**config.mk**
```make
export PLATFORM = asap7
export DESIGN_NAME = qq_host_port
export DESIGN_NICKNAME = d
export VERILOG_FILES = /design/src/rtl/qq_pkg.sv /design/src/rtl/qq_out_buf.sv /design/src/rtl/qq_host_port.sv
export SDC_FILE = /design/constraint.sdc
export NUM_CORES = 1
export LEC_CHECK = 0
export BUFFER_PORTS_ARGS = -buffer_cell BUFx2_ASAP7_75t_R
export CAP_MARGIN = 5
export CORE_UTILIZATION = 51
export CORNER = TC
export CTS_BUF_LIST = BUFx8_ASAP7_75t_R BUFx16f_ASAP7_75t_R
export CTS_CLUSTER_DIAMETER = 15
export CTS_CLUSTER_SIZE = 12
export DETAILED_ROUTE_END_ITERATION = 7
export PLACE_DENSITY_LB_ADDON = 0.1
export SYNTH_ARGS = -nofsm -noshare
export SYNTH_HDL_FRONTEND = slang
export SYNTH_SLANG_ARGS = --single-unit
```
**constraint.sdc**
```tcl
# times in ps, capacitances in fF
create_clock -name clk -period 300 [get_ports clk]
set_input_delay 30 -clock clk [delete_from_list [all_inputs] [get_ports clk]]
set_output_delay 30 -clock clk [all_outputs]
set_load 2 [all_outputs]
```
**src/rtl/qq_pkg.sv**
```systemverilog
// Shared types for the QuickQ host-side port.
package qq_pkg;

  localparam int unsigned KEY_W = 8;

  typedef logic [KEY_W-1:0] key_t;

  typedef enum logic [1:0] {
    IDLE     = 2'd0,
    ENQ_WAIT = 2'd1,
    DEQ_WAIT = 2'd2,
    ERR      = 2'd3
  } qq_host_state_t;

endpackage

```
**src/rtl/qq_out_buf.sv**
```systemverilog
// Two-entry FIFO holding dequeued keys until the consumer takes them.
module qq_out_buf #(
  parameter int unsigned W = 8
) (
  input  logic         clk,
  input  logic         rst,
  input  logic         wr,
  input  logic [W-1:0] wr_data,
  input  logic         rd,
  output logic [W-1:0] rd_data,
  output logic         valid,
  output logic [1:0]   count
);

  logic [W-1:0] mem [2];
  logic         wr_ptr;
  logic         rd_ptr;
  logic         do_wr;
  logic         do_rd;

  // Qualify read/write against occupancy; a write into a full buffer is legal only alongside a read.
  always_comb begin
    do_rd = rd && (count != 2'd0);
    do_wr = wr && ((count != 2'd2) || do_rd);
  end

  // Storage, pointers and entry count.
  always_ff @(posedge clk or posedge rst) begin
    if (rst) begin
      mem[0] <= '0;
      mem[1] <= '0;
      wr_ptr <= 1'b0;
      rd_ptr <= 1'b0;
      count  <= 2'd0;
    end else begin
      if (do_wr) begin
        mem[wr_ptr] <= wr_data;
        wr_ptr      <= ~wr_ptr;
      end
      if (do_rd) begin
        rd_ptr <= ~rd_ptr;
      end
      case ({do_wr, do_rd})
        2'b10:   count <= count + 2'd1;
        2'b01:   count <= count - 2'd1;
        default: count <= count;
      endcase
    end
  end

  assign rd_data = mem[rd_ptr];
  assign valid   = (count != 2'd0);

endmodule

```
**src/rtl/qq_host_port.sv**
```systemverilog
// Initiator-side port for the QuickQ sorted queue: arbitrates push/pop streams
// into held enq/deq requests, buffers dequeued keys and watches for protocol faults.
module qq_host_port
  import qq_pkg::*;
#(
  parameter int unsigned W       = 8,
  parameter int unsigned D       = 4,
  parameter int unsigned TO_CYC  = 16,
  parameter int unsigned DEQ_PRI = 0
) (
  input  logic                   clk,
  input  logic                   rst,
  input  logic                   push_valid,
  input  logic [W-1:0]           push_data,
  output logic                   push_ready,
  input  logic                   pop_valid,
  output logic                   pop_ready,
  output logic                   out_valid,
  output logic [W-1:0]           out_data,
  input  logic                   out_ready,
  output logic                   qq_enq,
  output logic                   qq_deq,
  output logic [W-1:0]           qq_din,
  input  logic                   qq_enq_ack,
  input  logic                   qq_deq_ack,
  input  logic [W-1:0]           qq_dout,
  input  logic                   qq_full,
  input  logic                   qq_empty,
  output logic [$clog2(D+1)-1:0] occ,
  output logic                   timeout
);

  localparam int unsigned OCC_W = $clog2(D + 1);
  localparam int unsigned TMR_W = $clog2(TO_CYC + 1);

  qq_host_state_t state;
  logic [TMR_W-1:0] timer;
  logic             rr_pop;
  logic [1:0]       buf_count;
  logic             buf_wr;
  logic             buf_rd;
  logic             occ_full;
  logic             push_elig;
  logic             pop_elig;
  logic             tie;
  logic             pick_pop;
  logic             idle_err;
  logic             grant_push;
  logic             grant_pop;

  // Eligibility, arbitration and fault detection while idle.
  // Flag/count consistency is only judged in IDLE: during a WAIT the queue's
  // flags legitimately move one cycle ahead of the mirror count.
  always_comb begin
    occ_full   = (occ == OCC_W'(D));
    push_elig  = push_valid && !qq_full && !occ_full;
    pop_elig   = pop_valid && !qq_empty && (occ != '0) && (buf_count != 2'd2);
    tie        = push_elig && pop_elig;
    pick_pop   = (DEQ_PRI != 0) ? 1'b1 : rr_pop;
    idle_err   = qq_enq_ack || qq_deq_ack ||
                 (qq_full && !occ_full) || (qq_empty && (occ != '0));
    grant_push = (state == IDLE) && !idle_err && push_elig && !(tie && pick_pop);
    grant_pop  = (state == IDLE) && !idle_err && pop_elig && !(tie && !pick_pop);
    buf_wr     = (state == DEQ_WAIT) && qq_deq_ack && !qq_enq_ack;
    buf_rd     = out_valid && out_ready;
  end

  // Request FSM with wait timer, mirror occupancy and round-robin pointer.
  always_ff @(posedge clk or posedge rst) begin
    if (rst) begin
      state   <= IDLE;
      timer   <= '0;
      rr_pop  <= 1'b0;
      occ     <= '0;
      qq_din  <= '0;
      timeout <= 1'b0;
    end else begin
      case (state)
        IDLE: begin
          if (idle_err) begin
            timeout <= 1'b1;
            state   <= ERR;
          end else begin
            if (tie && (DEQ_PRI == 0)) begin
              rr_pop <= ~rr_pop;
            end
            if (grant_push) begin
              qq_din <= push_data;
              timer  <= '0;
              state  <= ENQ_WAIT;
            end else if (grant_pop) begin
              timer <= '0;
              state <= DEQ_WAIT;
            end
          end
        end
        ENQ_WAIT: begin
          if (qq_deq_ack) begin
            timeout <= 1'b1;
            state   <= ERR;
          end else if (qq_enq_ack) begin
            if (!occ_full) begin
              occ <= occ + OCC_W'(1);
            end
            state <= IDLE;
          end else if (timer == TMR_W'(TO_CYC - 1)) begin
            timeout <= 1'b1;
            state   <= ERR;
          end else begin
            timer <= timer + TMR_W'(1);
          end
        end
        DEQ_WAIT: begin
          if (qq_enq_ack) begin
            timeout <= 1'b1;
            state   <= ERR;
          end else if (qq_deq_ack) begin
            if (occ != '0) begin
              occ <= occ - OCC_W'(1);
            end
            state <= IDLE;
          end else if (timer == TMR_W'(TO_CYC - 1)) begin
            timeout <= 1'b1;
            state   <= ERR;
          end else begin
            timer <= timer + TMR_W'(1);
          end
        end
        default: begin
          state <= ERR;
        end
      endcase
    end
  end

  // Requests decode straight from the state register so reset drops them at once.
  assign qq_enq     = (state == ENQ_WAIT);
  assign qq_deq     = (state == DEQ_WAIT);
  assign push_ready = grant_push;
  assign pop_ready  = grant_pop;

  qq_out_buf #(
    .W (W)
  ) u_out_buf (
    .clk     (clk),
    .rst     (rst),
    .wr      (buf_wr),
    .wr_data (qq_dout),
    .rd      (buf_rd),
    .rd_data (out_data),
    .valid   (out_valid),
    .count   (buf_count)
  );

endmodule
```
==> impl_metrics.tcl, run 1 <==
set metrics [dict create \
    port_buffers 49 \
    seq_area_um2 15.2 \
    synth_ff_type "DFFASRHQNx1" \
    clock_latency_ps 48 \
    r2r_start "state[0]" \
    fin_total_pwr_uw 728 \
    syn_inst 240 \
    grt_max_degree 41 \
    worst_ep_arrival_time_ps 324 \
    report.final.slew_viol_count 0 \
    leakagePower_nw 31.9 \
    diodes 0 \
    m2_length_um 229 \
    path_class "flip-flop to flip-flop" \
    first_pass_iters 4 \
    clkSinkCount 40 \
    postCtsHoldBufs 0 \
    num-fill-cells 369 \
    synthToLayoutAreaGrowth_pct 24.7 \
    cp_top_family "compound AO/OA/AOI/OAI gates" \
    dr_wl_m3_um 291 \
    hold_class "primary input to flip-flop" \
    die_area_um2 104 \
    drc_errors 0 \
    yosysUniqueCellTypes 37 \
    syn_avg_cell_area_um2 0.144 \
    power.density_nw_per_um2 16900 \
    hp-start "push_data[4]" \
    numCtsBuffers 5 \
    rrSetupSlack_ps 6 \
    drive_gt1_share_pct 43.7 \
    vias_per_cell 6.11 \
    ios 50 \
    r2r_cells 7 \
    root_buffer "BUFx8" \
    syn_area_um2 34.5 \
    hold_viol 0 \
    timing.hold.ws_ps 4.47 \
    async_flop_share_pct 100 \
    synth_top_area_share_pct 44.0 \
    multi_input_area_um2 16.3 \
    worst_hold_path.endpoint "qq_din[4]" \
    nets 367 \
    cts_tree "built" \
    fin_skew_ps 2.35 \
    synth_area_leader_cell "DFFASRHQNx1" \
    ant_nets 0 \
    cts.htree.levels 2 \
    end_kind "flip-flop" \
    ys_ff_latch 40 \
    slowest_stage "DFFASRHQNx1" \
    maxCapViolations 0 \
    grt.overflow.total 0 \
    worstPathRequired_ps 331 \
    synthTopCellsByArea "DFFASRHQNx1, OA21x2, AO21x1" \
    wl_per_cell_um 1.53 \
    cts.clk_slew.worst_paths_ps 16 \
    drtIter0Drc 39 \
    die_h_um 10.2 \
    synth_warnings 1 \
    start_kind "flip-flop" \
    fmax_ghz 3.41 \
    place.gp.congestion 0.538 \
    initial_core_util_pct 52.2 \
    post-route-period-util_pct 97.9 \
    die_x_um 10.2 \
    worst-path-buf-inv 1 \
    wirelength_um 616 \
    ir_drop_mv 3.89 \
    wl_m4_um 62 \
    grt_pass1_wl_um 1030 \
    dp_cells 390 \
    fin_crit_ps 294 \
    cp_cell_sequence "NAND2x1, AO21x1, AOI211x1, BUFx3, AO211x2, AND4x1, AO21x2" \
    final_cells 403 \
    cts.path.max_buffers 2 \
    dr_total_vias 2463 \
    r2r_end "timer[2]" \
    worstPathMaxFanout 5 \
    outcome "finished clean" \
    post_cts_resized 0 \
    worst_pin_slew_ps 119 \
    track_usage_pct 7.66 \
    core_um2 66.0 \
    routed.top_layer "M5" \
    fin_setup_tns_ps 0 \
    final_util_pct 65.1 \
    relSlewSlack_pct 63.0 \
    finalSetupViolations 0 \
    holdPathStages 2 \
    yosysSeqAreaShare_pct 44.0 \
    max_stage_delay_ps 74 \
    row_count 30 \
    first_global_vias 2427 \
    dpl.hpwl_um 459 \
]
[registers in the layout, summed over array words and instances, names as in the netlist]
register,cells
u_out_buf.count,2
timer,5
u_out_buf.mem,16
u_out_buf.rd_ptr,1
u_out_buf.wr_ptr,1
timeout,1
qq_din,8
state,2
pick_pop,1
occ,3
[synthesized netlist by cell type (3+ instances only)]
cell and count:
NAND2x1 22, AO221x1 3, NOR2x1 4, AO21x2 4, INVx1 34, AND3x1 4, AOI21x1 3, OA21x2 33
OR3x1 3, AOI211x1 3, BUFx2 3, AO21x1 25, OA211x2 7, DFFASRHQNx1 40, AND2x2 8, BUFx6f 3
BUFx3 4, XNOR2x2 8, AND4x1 4
[power breakdown]
part | switching, mW | leakage, nW | internal [mW]
logic | 0.156 | 23.6 | 0.193
clock network | 0.0550 | 1.35 | 0.0596
registers | 0.0422 | 6.96 | 0.223
total | 0.253 | 31.9 | 0.475
[cells by family after synthesis]
family	Yosys count	synth area share [%]
AO/OA/AOI/OAI	85	26.9
AND/OR/NAND/NOR	55	15.7
buffers and inverters	49	8.67
flip-flops	40	44.0
XOR/XNOR	10	4.65
other	1	0.127
[cells in the final DEF (no fill, tap or decap)]
| cell type | n |
|---|---|
| AOI21x1 | 3 |
| AND2x4 | 1 |
| AO211x2 | 2 |
| OR4x1 | 2 |
| OA211x2 | 7 |
| BUFx2 | 49 |
| OR4x2 | 1 |
| OAI21x1 | 2 |
| NAND2x1 | 22 |
| XNOR2x2 | 8 |
| DFFASRHQNx1 | 40 |
| AO21x1 | 25 |
| OA31x2 | 1 |
| INVx8 | 1 |
| OA21x2 | 33 |
| INVx3 | 1 |
| BUFx3 | 19 |
| TIEHIx1 | 40 |
| OR2x4 | 1 |
| OR2x2 | 1 |
| BUFx8 | 5 |
| AND5x2 | 1 |
| NAND2x2 | 2 |
| INVx2 | 3 |
| AOI211x1 | 3 |
| AO32x1 | 1 |
| AO21x2 | 4 |
| AND4x1 | 4 |
| AND2x2 | 8 |
| AO22x1 | 1 |
| OR3x1 | 3 |
| AND3x1 | 4 |
| INVx1 | 35 |
| AO221x1 | 3 |
| NAND3x1 | 1 |
| XOR2x2 | 2 |
| NOR2x1 | 4 |
[timing repair]
item | in CTS | in global routing
endpoints found under the setup margin | 1 | 1
setup buffers | 4 | 1
pin swaps | 2 | 1
[area by class of cell]
cell class | instances | share of cell area (%)
Timing Repair Buffer | 68 | 12.2
Clock inverter | 3 | 0.407
Tap cell | 60 | 4.07
Multi-Input combinational cell | 150 | 37.9
Sequential cell | 40 | 35.3
Tie cell | 40 | 4.07
Clock buffer | 5 | 2.04
Inverter | 37 | 4.07
[metrics by stage]
stage | instance area, µm² | worst slack [ps]
after floorplan | 36.2 | 26.0
after global placement | 41.5 | 21.3
after detailed placement | 41.5 | 19.7
after CTS | 42.9 | 0.611
after global routing | 43.0 | -1.17
final | 43.0 | 6.35
[worst register-to-register path, stage by stage, from the launching register on]
cell and delay [ps]:
DFFASRHQNx1 74, NAND2x1 25, AO21x1 28, AOI211x1 33
BUFx3 31, AO211x2 35, AND4x1 33, AO21x2 17
[worst max-delay path by stage]
stage	from	to	slack [ps]	cells past startpoint
global placement	occ[1]	timer[3]	21	6
detailed placement	occ[1]	timer[2]	20	6
CTS	occ[0]	push_ready	0.6	6
floorplan	occ[2]	timer[2]	26	6
global route	occ[0]	push_ready	-1	6
finish	state[0]	timer[2]	6	7
[per-layer routing]
layer,global-route usage (%),vias up
M7,0,-
M6,0,0
M5,2.88,0
M4,2.84,36
M3,14.7,148
M2,17.3,1314
M1,-,965
Power figures use the tool's default switching activity.
==> run 2: changes to the inputs <==
--- a/config.mk
+++ b/config.mk
@@ -9,2 +9,3 @@
 export CAP_MARGIN = 5
+export CORE_MARGIN = 1
 export CORE_UTILIZATION = 51
==> constraint.sdc (replaced) <==
# times in ps, capacitances in fF
create_clock -name clk -period 300 [get_ports clk]
set_input_delay 60 -clock clk [delete_from_list [all_inputs] [get_ports clk]]
set_output_delay 60 -clock clk [all_outputs]
set_load 2 [all_outputs]
==> impl_metrics.tcl, run 2 (synthesis gave the netlist of run 1 again) <==
set metrics [dict create \
    first_pass_iters 4 \
    root_buffer "BUFx8" \
    cts.clk_slew.worst_paths_ps 15 \
    postCtsHoldBufs 0 \
    dpl.hpwl_um 456 \
    ios 50 \
    worst_hold_path.endpoint "qq_din[4]" \
    fin_skew_ps 2.52 \
    clock_latency_ps 48 \
    fin_total_pwr_uw 737 \
    mostFrequentLayoutCell "BUFx2" \
    final_util_pct 65.9 \
    finalSetupViolations 1 \
    fmax_ghz 3.20 \
    core_um2 66.0 \
    failed_checks "negative setup slack" \
    reg_top3 "u_out_buf.mem: 16 flops, qq_din: 8 flops, timer: 5 flops" \
    vias_per_cell 6.03 \
    grt.m4_usage_pct 2.60 \
    use_m3_pct 15.0 \
    worst_ep_arrival_time_ps 253 \
    die_h_um 10.2 \
    place.gp.congestion 0.526 \
    wl_per_cell_um 1.53 \
    relSlewSlack_pct 60.5 \
    drtIter0Drc 55 \
    drive_gt1_share_pct 44.7 \
    power.density_nw_per_um2 16900 \
    r2r_end "timer[3]" \
    outcome "finished, violations left" \
    track_usage_pct 7.76 \
    wirelength_um 621 \
    r2r_cells 8 \
    grt_pass1_wl_um 1030 \
    port_buffers 49 \
    die_area_um2 104 \
    regMostFlops "u_out_buf.mem" \
    grt_use_m2_pct 17.5 \
    worstPathMaxFanout 5 \
    nets 372 \
    worstPathRequired_ps 240 \
    post-route-period-util_pct 104 \
    r2r_start "occ[1]" \
    die_x_um 10.2 \
    most-common-layout-cells "BUFx2, DFFASRHQNx1, TIEHIx1, INVx1, OA21x2" \
    cts.htree.levels 2 \
    synthToLayoutAreaGrowth_pct 26.3 \
    initial_core_util_pct 52.2 \
    rrSetupSlack_ps 7 \
    leakagePower_nw 32.9 \
    dp_cells 390 \
    timing.hold.ws_ps 35.5 \
    worst_pin_slew_ps 126 \
    largest_reg_flops 16 \
    path_class "flip-flop to output port" \
    cts.path.max_buffers 2 \
    end_kind "output port" \
    hold_class "primary input to flip-flop" \
    rsz0062_at_grt "true" \
    dr_total_vias 2455 \
    grt.overflow.total 0 \
    holdPathStages 2 \
    first_global_vias 2400 \
    grt_max_degree 41 \
    report.final.slew_viol_count 0 \
    maxCapViolations 0 \
    drc_errors 0 \
    hold_viol 0 \
    cts_tree "built" \
    row_count 30 \
    diodes 0 \
    start_kind "flip-flop" \
    setup_ws_ps -12.6 \
    final_cells 407 \
    ant_nets 0 \
    numCtsBuffers 5 \
    hp-start "push_data[4]" \
    place_ws_ps 9.00 \
    top_usage_layer "M2" \
    fin_crit_ps 313 \
    clkSinkCount 40 \
    ir_drop_mv 5.08 \
]
-- run 2: report_power, final --
group          switching (mW)  internal (mW)
Sequential             0.0368          0.223
Combinational           0.165          0.205
Clock                  0.0501         0.0582
Total                   0.252          0.486
-- run 2: worst max-delay path by stage --
stage / startpoint / slack (ps) / end
after floorplan: occ[2] / 2 / push_ready
after global placement: state[0] / 11 / timer[3]
after detailed placement: occ[1] / 9 / timer[4]
after CTS: occ[0] / -13 / push_ready
after global routing: occ[0] / -22 / push_ready
final: occ[0] / -13 / push_ready
-- run 2: layout make-up --
cell class | count | area (µm²)
tap | 60 | 1.75
timing repair buffer | 73 | 5.82
tie | 40 | 1.75
multi-input combinational | 150 | 16.3
fill | 377 | 22.5
clock inverter | 2 | 0.102
sequential | 40 | 15.2
clock buffer | 5 | 0.875
inverter | 37 | 1.75
-- run 2: timing repair --
action                     CTS  global route
gates resized for setup      3             1
cloned                       0             0
setup buffers                8             2
pin swaps                    6             6
setup endpoints to repair    2             7
-- run 2: worst max-delay path: stages, from the launching register on --
cell and delay, ps:
DFFASRHQNx1 70, AND2x4 30, AOI211x1 22, OA31x2 39, NAND2x2 15, INVx1 10
BUFx3 20
-- run 2: routing by layer --
layer | wire [µm] | vias up
M7 | 0 | -
M6 | 0 | 0
M5 | 39 | 2
M4 | 50 | 39
M3 | 291 | 122
M2 | 239 | 1318
M1 | - | 974
-- run 2: stage by stage --
step	setup TNS, ps	instance area [µm²]
2_1_floorplan	0	36.2
3_3_place_gp	0	41.5
3_5_place_dp	0	41.5
4_1_cts	-13.1	43.3
5_1_grt	-31.1	43.5
6_report	-12.6	43.5
==> run 3: changes to the inputs <==
- BUFFER_PORTS_ARGS: -buffer_cell BUFx2_ASAP7_75t_R -> -buffer_cell BUFx4_ASAP7_75t_R
- CORE_MARGIN: 1 -> 1.2
==> impl_metrics.tcl, run 3 (synthesis gave the netlist of run 1 again) <==
set metrics [dict create \
    core_um2 63.8 \
    rsz0062_at_grt "true" \
    holdPathStages 2 \
    place.gp.congestion 0.547 \
    dr_total_vias 2539 \
    vias_per_cell 6.15 \
    worst_ep_arrival_time_ps 251 \
    row_count 29 \
    m2_length_um 242 \
    leakagePower_nw 37.6 \
    fmax_ghz 3.22 \
    end_kind "output port" \
    first_global_vias 2448 \
    clock_latency_ps 48 \
    wl_per_cell_um 1.56 \
    initial_core_util_pct 54.0 \
    relSlewSlack_pct 61.1 \
    regMostFlops "u_out_buf.mem" \
    synthToLayoutAreaGrowth_pct 32.9 \
    postCtsHoldBufs 0 \
    first_pass_iters 2 \
    ant_nets 0 \
    hold_viol 0 \
    grt_pass1_wl_um 1080 \
    hold_class "primary input to flip-flop" \
    reg_top3 "u_out_buf.mem: 16 flops, qq_din: 8 flops, timer: 5 flops" \
    die_area_um2 113 \
    r2r_cells 8 \
    path_class "flip-flop to output port" \
    cts.path.max_buffers 2 \
    finalSetupViolations 4 \
    most-common-layout-cells "BUFx4, DFFASRHQNx1, TIEHIx1, INVx1, OA21x2" \
    ir_drop_mv 5.36 \
    worstPathRequired_ps 240 \
    start_kind "flip-flop" \
    maxCapViolations 0 \
    post-route-period-util_pct 104 \
    power.density_nw_per_um2 17300 \
    ios 50 \
    cts_tree "built" \
    nets 379 \
    multi_input_area_um2 16.3 \
    fin_skew_ps 2.59 \
    drtIter0Drc 86 \
    port_buffers 49 \
    dr_wl_m3_um 317 \
    largest_reg_flops 16 \
    cp-startpoint "occ[1]" \
    fin_crit_ps 311 \
    setup_ws_ps -11.0 \
    worst_pin_slew_ps 124 \
    cts.clk_slew.worst_paths_ps 16 \
    grt.overflow.total 0 \
    mostFrequentLayoutCell "BUFx4" \
    wl_m4_um 55 \
    r2r_start "state[0]" \
    num-fill-cells 374 \
    root_buffer "BUFx8" \
    cts.htree.levels 2 \
    diodes 0 \
    grt_max_degree 41 \
    numCtsBuffers 5 \
    die_h_um 10.6 \
    hp-start "push_data[2]" \
    wirelength_um 646 \
    drive_gt1_share_pct 46.2 \
    track_usage_pct 7.30 \
    clkSinkCount 40 \
    fin_total_pwr_uw 790 \
    place_ws_ps 13.3 \
    seq_area_um2 15.2 \
    worstPathMaxFanout 2 \
    outcome "finished, violations left" \
    failed_checks "negative setup slack" \
    report.final.slew_viol_count 0 \
    dpl.hpwl_um 479 \
    die_x_um 10.6 \
    drc_errors 0 \
]
-- run 3: cell types whose count changed in the layout (fill, tap and decap cells not counted) --
cell     before  now
INVx3         0    1
INVx1        35   33
BUFx3        24   30
BUFx8         5    7
NAND2x1      21   22
BUFx2        47    0
NAND2x2       3    2
BUFx4         0   47
BUFx6f        2    3
-- run 3: worst paths after layout --
path / to / slack (ps)
worst max-delay path: push_ready / -11
worst min-delay path: qq_din[2] / 43
worst max register to register: timer[2] / -1
worst min register to register: timeout / 67
max in group asynchronous: state[1] / 208
min in group asynchronous: u_out_buf.mem[10] / 58
-- run 3: report_power, final --
group	total, mW	internal, mW	switching (mW)
Sequential	0.257	0.223	0.0346
Clock	0.133	0.0803	0.0530
Combinational	0.400	0.232	0.167
Total	0.790	0.535	0.255
-- run 3: routing by layer --
layer / part of all wire (%) / GRT usage (%)
M5: 4.6 / 2.58
M3: 49 / 14.4
M6: 0 / 0
M7: 0 / 0
M2: 37 / 15.8
M4: 8.5 / 2.85
-- run 3: area by class of cell --
| type | count | area share [%] |
|---|---|---|
| tie cells | 40 | 3.82 |
| clock buffers | 7 | 2.67 |
| well taps | 58 | 3.69 |
| inverters | 37 | 3.85 |
| clock inverters | 1 | 0.159 |
| repair buffers | 80 | 17.2 |
| multi-input cells | 150 | 35.5 |
| flip-flops and latches | 40 | 33.1 |
-- run 3: metrics by stage --
stage / setup TNS, ps / utilization (%) / hold slack, ps / cell area, µm² / cells
5_1_grt: -40.4 / 71.7 / 41.2 / 45.8 / 413
2_1_floorplan: 0 / - / 70.7 / 36.2 / 279
3_3_place_gp: 0 / 67.1 / 67.5 / 42.9 / 388
6_report: -14.1 / 71.7 / 42.6 / 45.8 / 413
4_1_cts: -6.39 / 71.1 / 42.3 / 45.4 / 409
3_5_place_dp: 0 / 67.1 / 68.3 / 42.9 / 388
-- run 3: critical path, cell delays in order (launching register included) --
cell and delay (ps):
DFFASRHQNx1 64, BUFx3 26, NAND3x1 19, AO21x1 23, AOI211x1 19, NAND2x2 24
INVx2 10, BUFx6f 17
-- run 3: timing repair --
item,4_1_cts,5_1_grt
pin swaps,3,8
setup buffers,13,4
gates resized for setup,5,2
cloned,0,0
setup endpoints to repair,2,2
